File: src/rtl/calc_pkg.sv
// Shared types and defaults for the calculator control sequencer.
package calc_pkg;

  typedef enum logic [2:0] {
    S_IDLE,
    S_OP_SEL,
    S_LAUNCH,
    S_WAIT,
    S_RESULT,
    S_ERR
  } state_e;

  localparam logic [1:0] DISP_ZEROS  = 2'd0;
  localparam logic [1:0] DISP_OP     = 2'd1;
  localparam logic [1:0] DISP_RESULT = 2'd2;
  localparam logic [1:0] DISP_ERR    = 2'd3;

  localparam int NUM_OPS_DEF   = 8;
  localparam int LOGIC_OPS_DEF = 4;
  localparam int TIMEOUT_DEF   = 64;

endpackage

File: src/rtl/conv_watchdog.sv
// Cycle counter bounding how long the sequencer waits for converter ready.
module conv_watchdog #(
  parameter int TIMEOUT = 64
) (
  input  logic clk,
  input  logic rst,
  input  logic clr,
  input  logic en,
  output logic expired
);

  localparam int W = $clog2(TIMEOUT);

  logic [W-1:0] cnt_q, cnt_d;

  // Expires in the TIMEOUT-th counted cycle; the count holds there.
  assign expired = (cnt_q == W'(TIMEOUT - 1));

  always_comb begin
    cnt_d = cnt_q;
    if (clr)                cnt_d = '0;
    else if (en && !expired) cnt_d = cnt_q + 1'b1;
  end

  always_ff @(posedge clk or posedge rst) begin
    if (rst) cnt_q <= '0;
    else     cnt_q <= cnt_d;
  end

endmodule

File: src/rtl/calc_seq_ctrl.sv
// Calculator control sequencer: op select, BCD conversion handshake with
// watchdog, result latch and display image selection.
module calc_seq_ctrl
  import calc_pkg::*;
#(
  parameter int NUM_OPS   = NUM_OPS_DEF,
  parameter int LOGIC_OPS = LOGIC_OPS_DEF,
  parameter int TIMEOUT   = TIMEOUT_DEF
) (
  input  logic        clk,
  input  logic        rst,
  input  logic        up_p,
  input  logic        down_p,
  input  logic        enter_p,
  input  logic        back_p,
  input  logic [7:0]  calc_result,
  input  logic        bcd_rdy,
  input  logic [15:0] bcd,
  output logic [2:0]  op,
  output logic        conv_start,
  output logic [11:0] conv_value,
  output logic [15:0] result_bcd,
  output logic [1:0]  disp_sel,
  output logic        busy
);

  localparam logic [2:0] OP_MAX = 3'(NUM_OPS - 1);

  // Logic-op results are 4 binary digits shown as if they were decimal.
  function automatic logic [11:0] bin_as_dec(input logic [3:0] r);
    return (r[3] ? 12'd1000 : 12'd0) + (r[2] ? 12'd100 : 12'd0)
         + (r[1] ? 12'd10 : 12'd0) + (r[0] ? 12'd1 : 12'd0);
  endfunction

  state_e      state_q, state_d;
  logic [2:0]  op_q, op_d;
  logic        conv_start_q, conv_start_d;
  logic [11:0] conv_value_q, conv_value_d;
  logic [15:0] result_bcd_q, result_bcd_d;
  logic [1:0]  disp_sel_q, disp_sel_d;
  logic        busy_q, busy_d;
  logic        wd_expired;

  conv_watchdog #(.TIMEOUT(TIMEOUT)) u_wd (
    .clk     (clk),
    .rst     (rst),
    .clr     (state_q == S_LAUNCH),
    .en      (state_q == S_WAIT),
    .expired (wd_expired)
  );

  always_comb begin
    state_d      = state_q;
    op_d         = op_q;
    conv_start_d = 1'b0;
    conv_value_d = conv_value_q;
    result_bcd_d = result_bcd_q;

    unique case (state_q)
      S_IDLE: begin
        if (back_p)                state_d = S_IDLE;
        else if (enter_p)          state_d = S_LAUNCH;
        else if (up_p || down_p)   state_d = S_OP_SEL;
      end
      S_OP_SEL: begin
        if (back_p)       state_d = S_RESULT;
        else if (enter_p) state_d = S_LAUNCH;
        else if (up_p)    op_d = (op_q == OP_MAX) ? 3'd0 : op_q + 3'd1;
        else if (down_p)  op_d = (op_q == 3'd0) ? OP_MAX : op_q - 3'd1;
      end
      S_LAUNCH: state_d = S_WAIT;
      S_WAIT: begin
        // Ready in the final count cycle takes precedence over the timeout.
        if (bcd_rdy) begin
          result_bcd_d = bcd;
          state_d      = S_RESULT;
        end else if (wd_expired) begin
          state_d = S_ERR;
        end
      end
      S_RESULT: begin
        if (back_p)              state_d = S_IDLE;
        else if (enter_p)        state_d = S_LAUNCH;
        else if (up_p || down_p) state_d = S_OP_SEL;
      end
      S_ERR: begin
        if (back_p)       state_d = S_IDLE;
        else if (enter_p) state_d = S_LAUNCH;
      end
      default: state_d = S_IDLE;
    endcase

    if (state_d == S_IDLE) op_d = 3'd0;

    // Launch outputs are registered on the edge into LAUNCH so conv_start
    // is high exactly for the LAUNCH cycle and conv_value is already stable.
    if (state_d == S_LAUNCH) begin
      conv_start_d = 1'b1;
      conv_value_d = ({29'd0, op_q} < LOGIC_OPS) ? bin_as_dec(calc_result[3:0])
                                                 : {4'b0, calc_result};
    end

    unique case (state_d)
      S_IDLE:   disp_sel_d = DISP_ZEROS;
      S_RESULT: disp_sel_d = DISP_RESULT;
      S_ERR:    disp_sel_d = DISP_ERR;
      default:  disp_sel_d = DISP_OP;
    endcase
    busy_d = (state_d == S_LAUNCH) || (state_d == S_WAIT);
  end

  always_ff @(posedge clk or posedge rst) begin
    if (rst) begin
      state_q      <= S_IDLE;
      op_q         <= 3'd0;
      conv_start_q <= 1'b0;
      conv_value_q <= 12'd0;
      result_bcd_q <= 16'd0;
      disp_sel_q   <= DISP_ZEROS;
      busy_q       <= 1'b0;
    end else begin
      state_q      <= state_d;
      op_q         <= op_d;
      conv_start_q <= conv_start_d;
      conv_value_q <= conv_value_d;
      result_bcd_q <= result_bcd_d;
      disp_sel_q   <= disp_sel_d;
      busy_q       <= busy_d;
    end
  end

  assign op         = op_q;
  assign conv_start = conv_start_q;
  assign conv_value = conv_value_q;
  assign result_bcd = result_bcd_q;
  assign disp_sel   = disp_sel_q;
  assign busy       = busy_q;

endmodule

File: config.mk
export PLATFORM = ihp-sg13g2
export DESIGN_NAME = calc_seq_ctrl
export DESIGN_NICKNAME = d
export VERILOG_FILES = /design/src/rtl/calc_pkg.sv /design/src/rtl/conv_watchdog.sv /design/src/rtl/calc_seq_ctrl.sv
export SDC_FILE = /design/constraint.sdc
export NUM_CORES = 1
export LEC_CHECK = 0
export BUFFER_PORTS_ARGS = -buffer_cell sg13g2_buf_2
export CORE_MARGIN = 20
export CORE_UTILIZATION = 50
export DETAILED_ROUTE_END_ITERATION = 8
export GPL_TIMING_DRIVEN = 0
export PLACE_DENSITY = 0.85
export SLEW_MARGIN = 15
export SYNTH_ARGS = -nofsm -noshare
export SYNTH_HDL_FRONTEND = slang
export SYNTH_SLANG_ARGS = --single-unit
File: constraint.sdc
create_clock -name clk -period 1.21 [get_ports clk]
set_input_delay 0.1815 -clock clk [delete_from_list [all_inputs] [get_ports clk]]
set_output_delay 0.1815 -clock clk [all_outputs]
set_load 0.01 [all_outputs]
Yosys cells after proc, flatten, opt, wreduce, memory -nomap -nowiden
Cells that the tools add are included.
- add/subtract/negate cells: 6
- multipliers: 0
- divide/modulo/power cells: 0
- order comparisons: 1
- equality and inequality tests: 13
- shifts and indexed selects: 0
- multiplexer cells: 26
- bitwise logic cells: 0
- reductions and logical operators: 13
- operators by type and width (kind ; number):
    2-to-1 mux 3 bit ; 16
    == test 3 bit, second input constant ; 5
    case mux 3 bit (5 select lines) ; 1
    adder 11 x 4 -> 12 bit ; 1
    adder 12 x 1 -> 12 bit ; 1
    == test 3 x 2 -> 1 bit, second input constant ; 4
    2-to-1 mux 12 bit ; 1
    2-to-1 mux 6 bit ; 2
    adder 10 x 7 -> 11 bit ; 1
    2-to-1 mux 10 bit ; 1
    zero test 3 bit ; 3
    2-to-1 mux 7 bit ; 1
    adder 6 x 1 -> 6 bit, second input constant ; 1
    == test 6 bit, second input constant ; 1
    case mux 2 bit (3 select lines) ; 1
    2-to-1 mux 4 bit ; 1
    != test 2 x 1 -> 1 bit, second input constant ; 2
    AND reduction 4 bit ; 1
    nonzero test 2 bit ; 2
    adder 3 x 1 -> 3 bit, second input constant ; 1
    == test 3 x 1 -> 1 bit, second input constant ; 1
    less-than comparator 3 bit, second input constant ; 1
    nonzero test 3 bit ; 1
    subtractor 3 x 1 -> 3 bit, second input constant ; 1
    6 further kinds ; 8
- flip-flop bits (word level): 44
- latch bits: 0
- RAM bits: 0
- ROM bits: 0
- input bits: 31
- output and inout bits: 35
- logic and storage cells: 67
- memories kept: 0

Depth between registers and ports, before layout
Gate-level depths: netlist (run 1).
- depth in word-level cells: 8
- mapped depth: 6
- gate-level depth less buffers: 5

By module
A second synthesis (run 1) with hierarchy kept.
- cells, all modules: 156
- area, all modules: 3276.7 um2
- by module, submodules not included (module ; times used ; cells an instance ; area each (um2) ; sequential area each (um2)):
    calc_seq_ctrl ; 1 ; 124 ; 2741.4 ; 1665.6
    conv_watchdog ; 1 ; 32 ; 535.2 ; 293.9

Worst setup path after synthesis (run 1)
Ideal clock, no wire load.
- path kind: reg2reg
- start: register state_q[1]
- end: register result_bcd_q[0] (netlist: result_bcd[0])
- setup time: 122 ps
- arrival time: 784 ps
- required time: 1088 ps
- path slack: 304 ps
- stages on the path, launching flop included: 5
- buffers on the path: 1
- period minus slack after synthesis: 906 ps
- path through: dfrbpq_1 > nand2b_2 > nor2_2 > buf_8 > mux2_1
- cells in the longest elaborated chain, start to end: 2
- ends and longest elaborated chain (item ; RTL line ; source):
    from (decl) ; calc_seq_ctrl.sv:35 ; state_e state_q, state_d;
    from (signal assigned) ; calc_seq_ctrl.sv:122 ; state_q <= state_d;
    == test 3 x 2 -> 1 bit ; calc_seq_ctrl.sv:59 ; unique case (state_q)
    AND reduction 2 bit (no source line) ; n/a ;
    to (signal assigned) ; calc_seq_ctrl.sv:126 ; result_bcd_q <= result_bcd_d;
    to (decl) ; calc_seq_ctrl.sv:39 ; logic [15:0] result_bcd_q, result_bcd_d;
No other way between the ends.
A chain may end at the register's enable or synchronous reset.

Worst setup path after layout (run 1)
- start: register state_q[1]
- end: register op_q[2] (netlist: op[2])
- cells in the longest elaborated chain, start to end: 7
- elaborated cells between the ends (all ways): 23
- those cells by class: eq/ne: 7; mux: 10; reduce/logical: 6
- ends and longest elaborated chain (item ; RTL line ; source):
    2-to-1 mux 3 bit ; calc_seq_ctrl.sv:63, calc_seq_ctrl.sv:84 ;
    2-to-1 mux 3 bit ; calc_seq_ctrl.sv:83 ; else if (enter_p) state_d = S_LAUNCH;
    2-to-1 mux 3 bit ; calc_seq_ctrl.sv:82 ; if (back_p) state_d = S_IDLE;
    case mux 3 bit (5 select lines) ; calc_seq_ctrl.sv:59 ;
    zero test 3 bit ; calc_seq_ctrl.sv:93 ; if (state_d == S_IDLE) op_d = 3'd0;
    != test 2 x 1 -> 1 bit (no source line) (tied with other cells) ; n/a ;
    AND reduction 4 bit (no source line) ; n/a ;
    to (signal assigned) ; calc_seq_ctrl.sv:123 ; op_q <= op_d;
    to (decl) ; calc_seq_ctrl.sv:36 ; logic [2:0] op_q, op_d;
Parallel ways exist; a longest one is shown, timed or not.

==> qor.yml, run 1 <==
run_status: "completed"
leakage_nw: 152
yosys_register_bits: 40
synth_ff_type: "dfrbpq_1"
grt_setup_unrepaired: "false"
relSlewSlack: 0.910
final-max-slew-violation-count: 0
synth_top_cell_by_area: "dfrbpq_1"
fin_crit_sh: 0.892
fin_worst_skew_ns: 0.00355
start_kind: "register"
gp_congestion: 0.521
internal-power_mw: 3.47
netlist_area_sq_um: 3280
grt_overflow_total: 0
portBuffers: 64
grt_max_degree: 9
ir_drop_mv: 6.62
diodes: 0
ant_nets: 0
hold_buffers: 0
metal2_length_microns: 3480
htreeDepth: 3
synth_cell_types: 29
yosysMostFrequentCell: "dfrbpq_1"
drv_fanout: 0
crit_path_top_delay_cell: "dfrbpq_2"
grt_pass1_vias: 1450
power.share.combinational: 0.279
tns_ns: 0
vias_per_cell: 5.54
use_metal2: 0.161
drt-initial-drc-count: 105
wl_metal3_microns: 2910
firstDrtPassIters: 4
period_needed_ns: 1.08
busiest_layer: "Metal2"
via_count: 1369
critPathRequiredTime_ns: 1.30
cp-end-kind: "register"
p_clk_frac: 0.117
power_density_nw_per_um2: 1110
groute.usage.overall: 0.0631
seqPwrFrac: 0.604
path_delay_family: "simple AND/OR/NAND/NOR gates"
cts_tree: "built"
final-instance-count-excl-fill: 247
cts_buffers: 9
fin_nets: 280
cp.arrival_ns: 1.17
synth_fp_nets: 193
cap_violations: 0
place_hpwl_microns: 5320
synthTopCellsByArea: "dfrbpq_1, mux2_1, mux2_2, nand2_1, o21ai_1"
clock-sinks: 40
sw_frac_of_total: 0.234
clk_latency_ns: 0.22
grt_first_pass_wirelength_microns: 9800
path_max_fanout: 8
cts_buffer_depth: 2
syn_inst: 162
rows: 20
routed_wl_microns: 6440
areaGrowthSynthToFinish_pct: 24.8
ios: 66
slowest_delay_ns: 0.23
setup_viol: 0
crit_buf_inv: 2
max_slew.worst_pin.slew_ns: 0.225
yosysWarningCount: 1
crit_path_cell_trace: "nor2b_1 > buf_2 > buf_2 > nand2_1 > nor2_2 > nor3_2 > nor2_1"
start_util: 0.538
ys_seq_area_frac: 0.597
path_clk_slew_ns: 0.04
drt-wirelength-per-cell_microns: 26.1
grt_use_metal3: 0.0978
dieArea_sq_um: 14600
avgSynthCellArea_sq_um: 20.2
die_w_microns: 121
tap_cells: 0
hold_slack_ns: 0.153
core-area_sq_um: 6100
hold_violations: 0
synth_top_area_frac: 0.597
crit_top_cell: "buf_2"
metal4_usage: 0.00165
drive_above_1_share: 0.385
clockRootBuffer: "buf_4"
synth_common_cells: "dfrbpq_1, nand2_1, mux2_1"
wl_metal4_microns: 50
clock.fmax_ghz: 0.926
dpl.cell_count: 237
critPathKind: "register to register"
die_y_microns: 121
route.detailed.drc: 0
antenna_found_initial: 0
min_path_type: "primary input to register"
switchingPower_mw: 1.06
[placed cells by master, fill, tap and decap left out, types with 2 or more instances in the layout]
cell,count
nor2b_1,3
nor2_2,3
or2_1,2
buf_2,70
buf_4,10
nand3_1,5
nor3_2,2
inv_1,8
a21oi_1,10
a22oi_1,4
dfrbpq_1,39
or3_1,2
mux2_2,6
xor2_1,2
xnor2_1,4
nand2_1,15
buf_1,12
nor2_1,8
a21o_1,2
o21ai_1,11
nand3b_1,3
nor3_1,5
mux2_1,13
[final timing paths]
kind | startpoint | end | slack [ns] | cells past startpoint
worst max-delay path | state_q[1] | op[2] | 0.13 | 7
worst min-delay path | calc_result[0] | conv_value[0] | 0.15 | 2
worst max register to register | state_q[1] | op[2] | 0.13 | 7
worst min register to register | conv_value[3] | conv_value[3] | 0.29 | 2
max in group asynchronous | rst | op[2] | 0.48 | 4
min in group asynchronous | rst | state_q[1] | 0.43 | 3
[cell type report]
cell class	instances	area, sq um
Buffer	8	85.3
Fill cell	296	2000
Sequential cell	40	1960
Multi-Input combinational cell	105	1190
Clock buffer	9	131
Inverter	8	43.5
Tie cell	1	7.26
Timing Repair Buffer	76	675
[worst reg2reg max path, delay by kind of cell, from the launching register on]
kind                   cells  stage delay (ns)
flip-flops                 1             0.23
AND/OR/NAND/NOR            5             0.49
buffers and inverters      2             0.23
[per-stage QoR]
stage	util	cell area (sq um)	worst slack, ns	total power [mW]
after floorplan	-	3280	0.124	3.41
after global placement	0.633	3860	-0.174	3.95
after detailed placement	0.646	3940	-0.0773	4.02
after CTS	0.669	4080	0.000286	4.56
after global routing	0.672	4100	0.0364	4.76
final	0.672	4100	0.131	4.54
[logic make-up after synthesis]
logic type | Yosys count | share of synthesized area
and+or+nand+nor | 53 | 0.147
DFF | 40 | 0.597
AOI/OAI and AO/OA | 27 | 0.0791
muxes | 19 | 0.108
buffers and inverters | 16 | 0.0393
xor gates and xnor gates | 6 | 0.0265
other | 1 | 0.00221
[routing by layer]
layer	vias to the layer above	part of all wire
Metal5	-	0
Metal4	0	0.0078
Metal3	10	0.45
Metal2	604	0.54
Metal1	755	-
[repair_timing]
item,CTS,global route
setup buffers,1,0
pin swaps,1,0
gates resized for setup,1,6
setup endpoints to repair,14,18
[sequential cells by signal (all words and copies together), names as in the netlist]
register,count
result_bcd,16
conv_value,10
u_wd.cnt_q,6
op,3
disp_sel,2
state_q,2
conv_start,1
[power by group through the flow]
stage / Combinational [mW] / Clock [mW] / Sequential, mW
2_1_floorplan: 0.596 / 0 / 2.81
5_1_grt: 1.38 / 0.589 / 2.79
6_report: 1.27 / 0.530 / 2.74
3_3_place_gp: 1.21 / 0 / 2.74
4_1_cts: 1.28 / 0.542 / 2.74
3_5_place_dp: 1.26 / 0 / 2.76
Power figures use the tool's default switching activity.
==> inputs of run 2 (changes only) <==
--- a/config.mk
+++ b/config.mk
@@ -6,11 +6,11 @@
 export NUM_CORES = 1
 export LEC_CHECK = 0
 export BUFFER_PORTS_ARGS = -buffer_cell sg13g2_buf_2
-export CORE_MARGIN = 20
+export CORE_MARGIN = 18
 export CORE_UTILIZATION = 50
 export DETAILED_ROUTE_END_ITERATION = 8
 export GPL_TIMING_DRIVEN = 0
-export PLACE_DENSITY = 0.85
+export PLACE_DENSITY = 0.84
 export SLEW_MARGIN = 15
 export SYNTH_ARGS = -nofsm -noshare
 export SYNTH_HDL_FRONTEND = slang
==> qor.yml, run 2 (same netlist as run 1, synthesis figures left out) <==
run_status: "completed"
seqPwrFrac: 0.604
via_count: 1388
groute.usage.overall: 0.0641
cts_buffers: 9
hold_violations: 0
critPathKind: "register to register"
die_w_microns: 117
power.share.combinational: 0.276
clk_latency_ns: 0.22
internal-power_mw: 3.47
grt_pass1_vias: 1491
post-route-util: 0.640
drv_fanout: 0
fin_crit_sh: 0.900
fin_worst_skew_ns: 0.00689
gp_congestion: 0.545
hold_buffers: 0
ant_nets: 0
fin_nets: 281
place_area_sq_um: 3950
ir_drop_mv: 9.32
drt-initial-drc-count: 94
final_common_cell: "buf_2"
reg2reg_setup_slack_ns: 0.12
clock-sinks: 40
grt_setup_unrepaired: "false"
place_hpwl_microns: 4860
route.detailed.drc: 0
tns_ns: 0
final-max-slew-violation-count: 0
grt_overflow_total: 0
grt_first_pass_wirelength_microns: 9550
design_area_sq_um: 4100
path_max_fanout: 8
drt-wirelength-per-cell_microns: 24.6
period_needed_ns: 1.09
routed_wl_microns: 6110
cts_buffer_depth: 2
antenna_found_initial: 0
grt_max_degree: 9
setup_viol: 0
critPathRequiredTime_ns: 1.29
areaGrowthSynthToFinish_pct: 24.8
cp-end-kind: "register"
power_density_nw_per_um2: 1110
clock.fmax_ghz: 0.918
place_ws_ns: -0.0852
switchingPower_mw: 1.06
dieArea_sq_um: 13700
worst_slack_ns: 0.121
leakage_nw: 172
portBuffers: 64
sw_frac_of_total: 0.234
cts_tree: "built"
drive_above_1_share: 0.375
cp.arrival_ns: 1.17
start_util: 0.512
diodes: 0
rows: 21
path_clk_slew_ns: 0.04
layout_common_cells: "buf_2, dfrbpq_1, nand2_1"
core-area_sq_um: 6400
p_clk_frac: 0.121
start_kind: "register"
die_y_microns: 117
ios: 66
hold_slack_ns: 0.152
min_path_type: "primary input to register"
clockRootBuffer: "buf_4"
htreeDepth: 3
largest_register_ffs: 16
cap_violations: 0
vias_per_cell: 5.60
max_slew.worst_pin.slew_ns: 0.231
firstDrtPassIters: 4
n_fill_cell: 313
tap_cells: 0
relSlewSlack: 0.908
## run 2: cell types whose count changed in the layout (fill, tap and decap cells not counted), sizes merged
cell / before / now
buf: 93 / 94
## run 2: timing repair
| action | 4_1_cts | 5_1_grt |
|---|---|---|
| setup buffers | 1 | 0 |
| setup endpoints to repair | 13 | 17 |
| gates resized for setup | 1 | 4 |
| pin swaps | 1 | 0 |
## run 2: power by group through the flow
stage               Clock, mW  Combinational [mW]  Sequential (mW)
floorplan                   0               0.596             2.81
CTS                     0.561                1.26             2.74
finish                  0.547                1.25             2.74
detailed placement          0                1.25             2.76
global route            0.617                1.36             2.79
global placement            0                1.20             2.74
## run 2: final timing paths
check                                    start             end  depth (start not counted)
worst max-delay path                state_q[1]   conv_value[1]                          7
worst min-delay path            calc_result[0]   conv_value[0]                          2
worst max register to register      state_q[1]   conv_value[1]                          7
worst min register to register  conv_value[10]  conv_value[10]                          2
max in group asynchronous                  rst   conv_value[4]                          5
min in group asynchronous                  rst   result_bcd[4]                          4
## run 2: critical path, cell delays in order, from the launching register on
cell and delay [ns]:
dfrbpq_2 0.22, nor2_1 0.09, nand2_1 0.09, buf_2 0.10, buf_2 0.12, buf_4 0.10
buf_2 0.12, o21ai_1 0.11
## run 2: layer usage
metal   track usage  up-vias  routed length (microns)
Metal1            -      755                        -
Metal2        0.154      617                     3090
Metal3        0.108       16                     2940
Metal4            0        0                       76
Metal5            0        -                        0
## run 2: area by class of cell
cell class | instances | area, sq um | area share
sequential | 40 | 1960 | 0.479
multi-input combinational | 105 | 1180 | 0.289
timing repair buffer | 77 | 682 | 0.167
clock buffer | 9 | 131 | 0.0319
buffer | 8 | 85.3 | 0.0208
inverter | 8 | 43.5 | 0.0106
tie | 1 | 7.26 | 0.00177
## run 2: metrics by stage
stage,std cells,total power [mW]
floorplan,162,3.41
global placement,226,3.94
detailed placement,238,4.00
CTS,248,4.56
global route,248,4.76
finish,248,4.53
==> inputs of run 3 (changes only) <==
--- a/config.mk
+++ b/config.mk
@@ -11,7 +11,9 @@
 export DETAILED_ROUTE_END_ITERATION = 8
 export GPL_TIMING_DRIVEN = 0
 export PLACE_DENSITY = 0.84
+export SETUP_SLACK_MARGIN = 0.05
 export SLEW_MARGIN = 15
 export SYNTH_ARGS = -nofsm -noshare
 export SYNTH_HDL_FRONTEND = slang
+export SYNTH_HIERARCHICAL = 1
 export SYNTH_SLANG_ARGS = --single-unit
==> constraint.sdc (replaced) <==
create_clock -name clk -period 1.21 [get_ports clk]
set_input_delay 0.1815 -clock clk [delete_from_list [all_inputs] [get_ports clk]]
set_output_delay 0.1815 -clock clk [all_outputs]
set_load 0.005 [all_outputs]
==> qor.yml, run 3 <==
run_status: "completed"
power_density_nw_per_um2: 1060
period_needed_ns: 1.09
cap_violations: 0
synth_common_cells: "dfrbpq_1, mux2_1, a21oi_1"
ir_drop_mv: 12.2
diodes: 0
clockRootBuffer: "buf_4"
synth_top_cell_by_area: "dfrbpq_1"
grt_overflow_total: 0
place_area_sq_um: 3930
cp-startpoint: "state_q[1]"
crit_buf_inv: 1
crit_path_top_delay_cell: "and4_2"
vias_per_cell: 5.54
synth_fp_nets: 187
crit_end: "u_wd/cnt_q[4]"
layout_common_cells: "buf_2, dfrbpq_1, buf_1"
leakage_nw: 174
fin_nets: 276
slowest_delay_ns: 0.22
htreeDepth: 3
metal2_length_microns: 3730
design_area_sq_um: 4110
final-max-slew-violation-count: 0
via_count: 1346
drt-wirelength-per-cell_microns: 24.6
cp-end-kind: "register"
tns_ns: 0
core-area_sq_um: 6400
path_max_fanout: 5
synthTopCellsByArea: "dfrbpq_1, mux2_1, mux2_2, a21oi_1, o21ai_1"
path_clk_slew_ns: 0.04
ys_seq_area_frac: 0.598
critPathRequiredTime_ns: 1.31
portBuffers: 64
fin_worst_skew_ns: 0.00182
hold_slack_ns: 0.147
grt_pass1_vias: 1387
netlist_area_sq_um: 3280
yosysMostFrequentCell: "dfrbpq_1"
wl_metal4_microns: 36
hold_violations: 0
groute.usage.overall: 0.0623
antenna_found_initial: 0
synth_ff_type: "dfrbpq_1"
place_hpwl_microns: 4810
die_y_microns: 117
final_common_cell: "buf_2"
ios: 66
areaGrowthSynthToFinish_pct: 25.5
cp.arrival_ns: 1.19
route.detailed.drc: 0
r2r_cells: 6
ant_nets: 0
drv_fanout: 0
fin_crit_sh: 0.900
largest_register_ffs: 16
start_kind: "register"
cts_tree: "built"
clock.fmax_ghz: 0.918
synth_top_area_frac: 0.598
firstDrtPassIters: 4
crit_cells: 6
post-route-util: 0.642
tap_cells: 0
dieArea_sq_um: 13700
yosysWarningCount: 4
path_delay_family: "simple AND/OR/NAND/NOR gates"
clock-sinks: 40
syn_inst: 156
setup_viol: 0
gp_congestion: 0.523
grt_setup_unrepaired: "false"
routed_wl_microns: 5970
grt_max_degree: 9
avgSynthCellArea_sq_um: 21.0
rows: 21
crit_path_cell_trace: "nor2b_2 > and2_2 > buf_2 > and4_2 > and4_1 > nor3_1"
timing.rr.start: "state_q[1]"
clk_latency_ns: 0.22
drive_above_1_share: 0.379
cts_buffers: 9
grt_first_pass_wirelength_microns: 9330
wl_metal3_microns: 2200
relSlewSlack: 0.911
critPathKind: "register to register"
drt-initial-drc-count: 56
yosys_register_bits: 40
die_w_microns: 117
synth_cell_types: 30
min_path_type: "primary input to register"
max_slew.worst_pin.slew_ns: 0.224
cts_buffer_depth: 2
n_fill_cell: 311
start_util: 0.512
rr_endpoint: "u_wd/cnt_q[4]"
reg2reg_setup_slack_ns: 0.12
==> run 3: how the worst min path moves through the flow <==
stage	from	end	slack (ns)	depth (start not counted)
after global routing	bcd[5]	result_bcd[5]	0.13	2
after floorplan	conv_value[10]	conv_value[10]	0.27	2
final	bcd[4]	result_bcd[4]	0.15	2
after global placement	conv_value[3]	conv_value[3]	0.27	2
after CTS	bcd[5]	result_bcd[5]	0.14	2
after detailed placement	conv_value[10]	conv_value[10]	0.28	2
==> run 3: final cells by class <==
cell class              count  area (sq um)  share of cell area
multi-input cells          99          1160               0.281
flip-flops and latches     40          1960               0.477
plain buffers               7           105              0.0256
tie cells                   1          7.26             0.00177
clock buffers               9           131              0.0318
inverters                   9          49.0              0.0119
repair buffers             78           702               0.171
==> run 3: per-layer routing <==
layer   vias to the layer above  track usage  share of wire
Metal5                        -            0              0
Metal4                        0            0         0.0060
Metal3                       12       0.0824           0.37
Metal2                      587        0.180           0.63
Metal1                      747            -              -
==> run 3: kinds of logic (layout without fill, tap and decap cells) <==
| family | count (synthesis) | in the layout | share of synthesized area |
|---|---|---|---|
| AOI/OAI and AO/OA | 30 | 30 | 0.0874 |
| xor gates and xnor gates | 4 | 4 | 0.0177 |
| buffers and inverters | 16 | 103 | 0.0471 |
| DFF | 40 | 40 | 0.598 |
| muxes | 20 | 20 | 0.114 |
| other | 1 | 1 | 0.00221 |
| and+or+nand+nor | 45 | 45 | 0.133 |
==> run 3: power breakdown <==
group	internal, mW	switching [mW]	total, mW
logic	0.682	0.439	1.12
registers	2.51	0.194	2.70
clock network	0.272	0.262	0.534
total	3.46	0.894	4.36
==> run 3: per-stage QoR <==
step / setup slack [ns] / cells / power [mW]
finish: 0.121 / 243 / 4.36
global placement: -0.0602 / 220 / 3.77
global route: 0.0522 / 243 / 4.57
floorplan: 0.194 / 156 / 3.26
CTS: 0.0829 / 241 / 4.38
detailed placement: -0.148 / 230 / 3.82
==> run 3: what timing repair did <==
action | CTS | global route
cloned | 0 | 0
resized for setup | 3 | 2
setup buffers | 2 | 2
hold buffers | 0 | 0
setup endpoints to repair | 8 | 16
pin swaps | 0 | 1
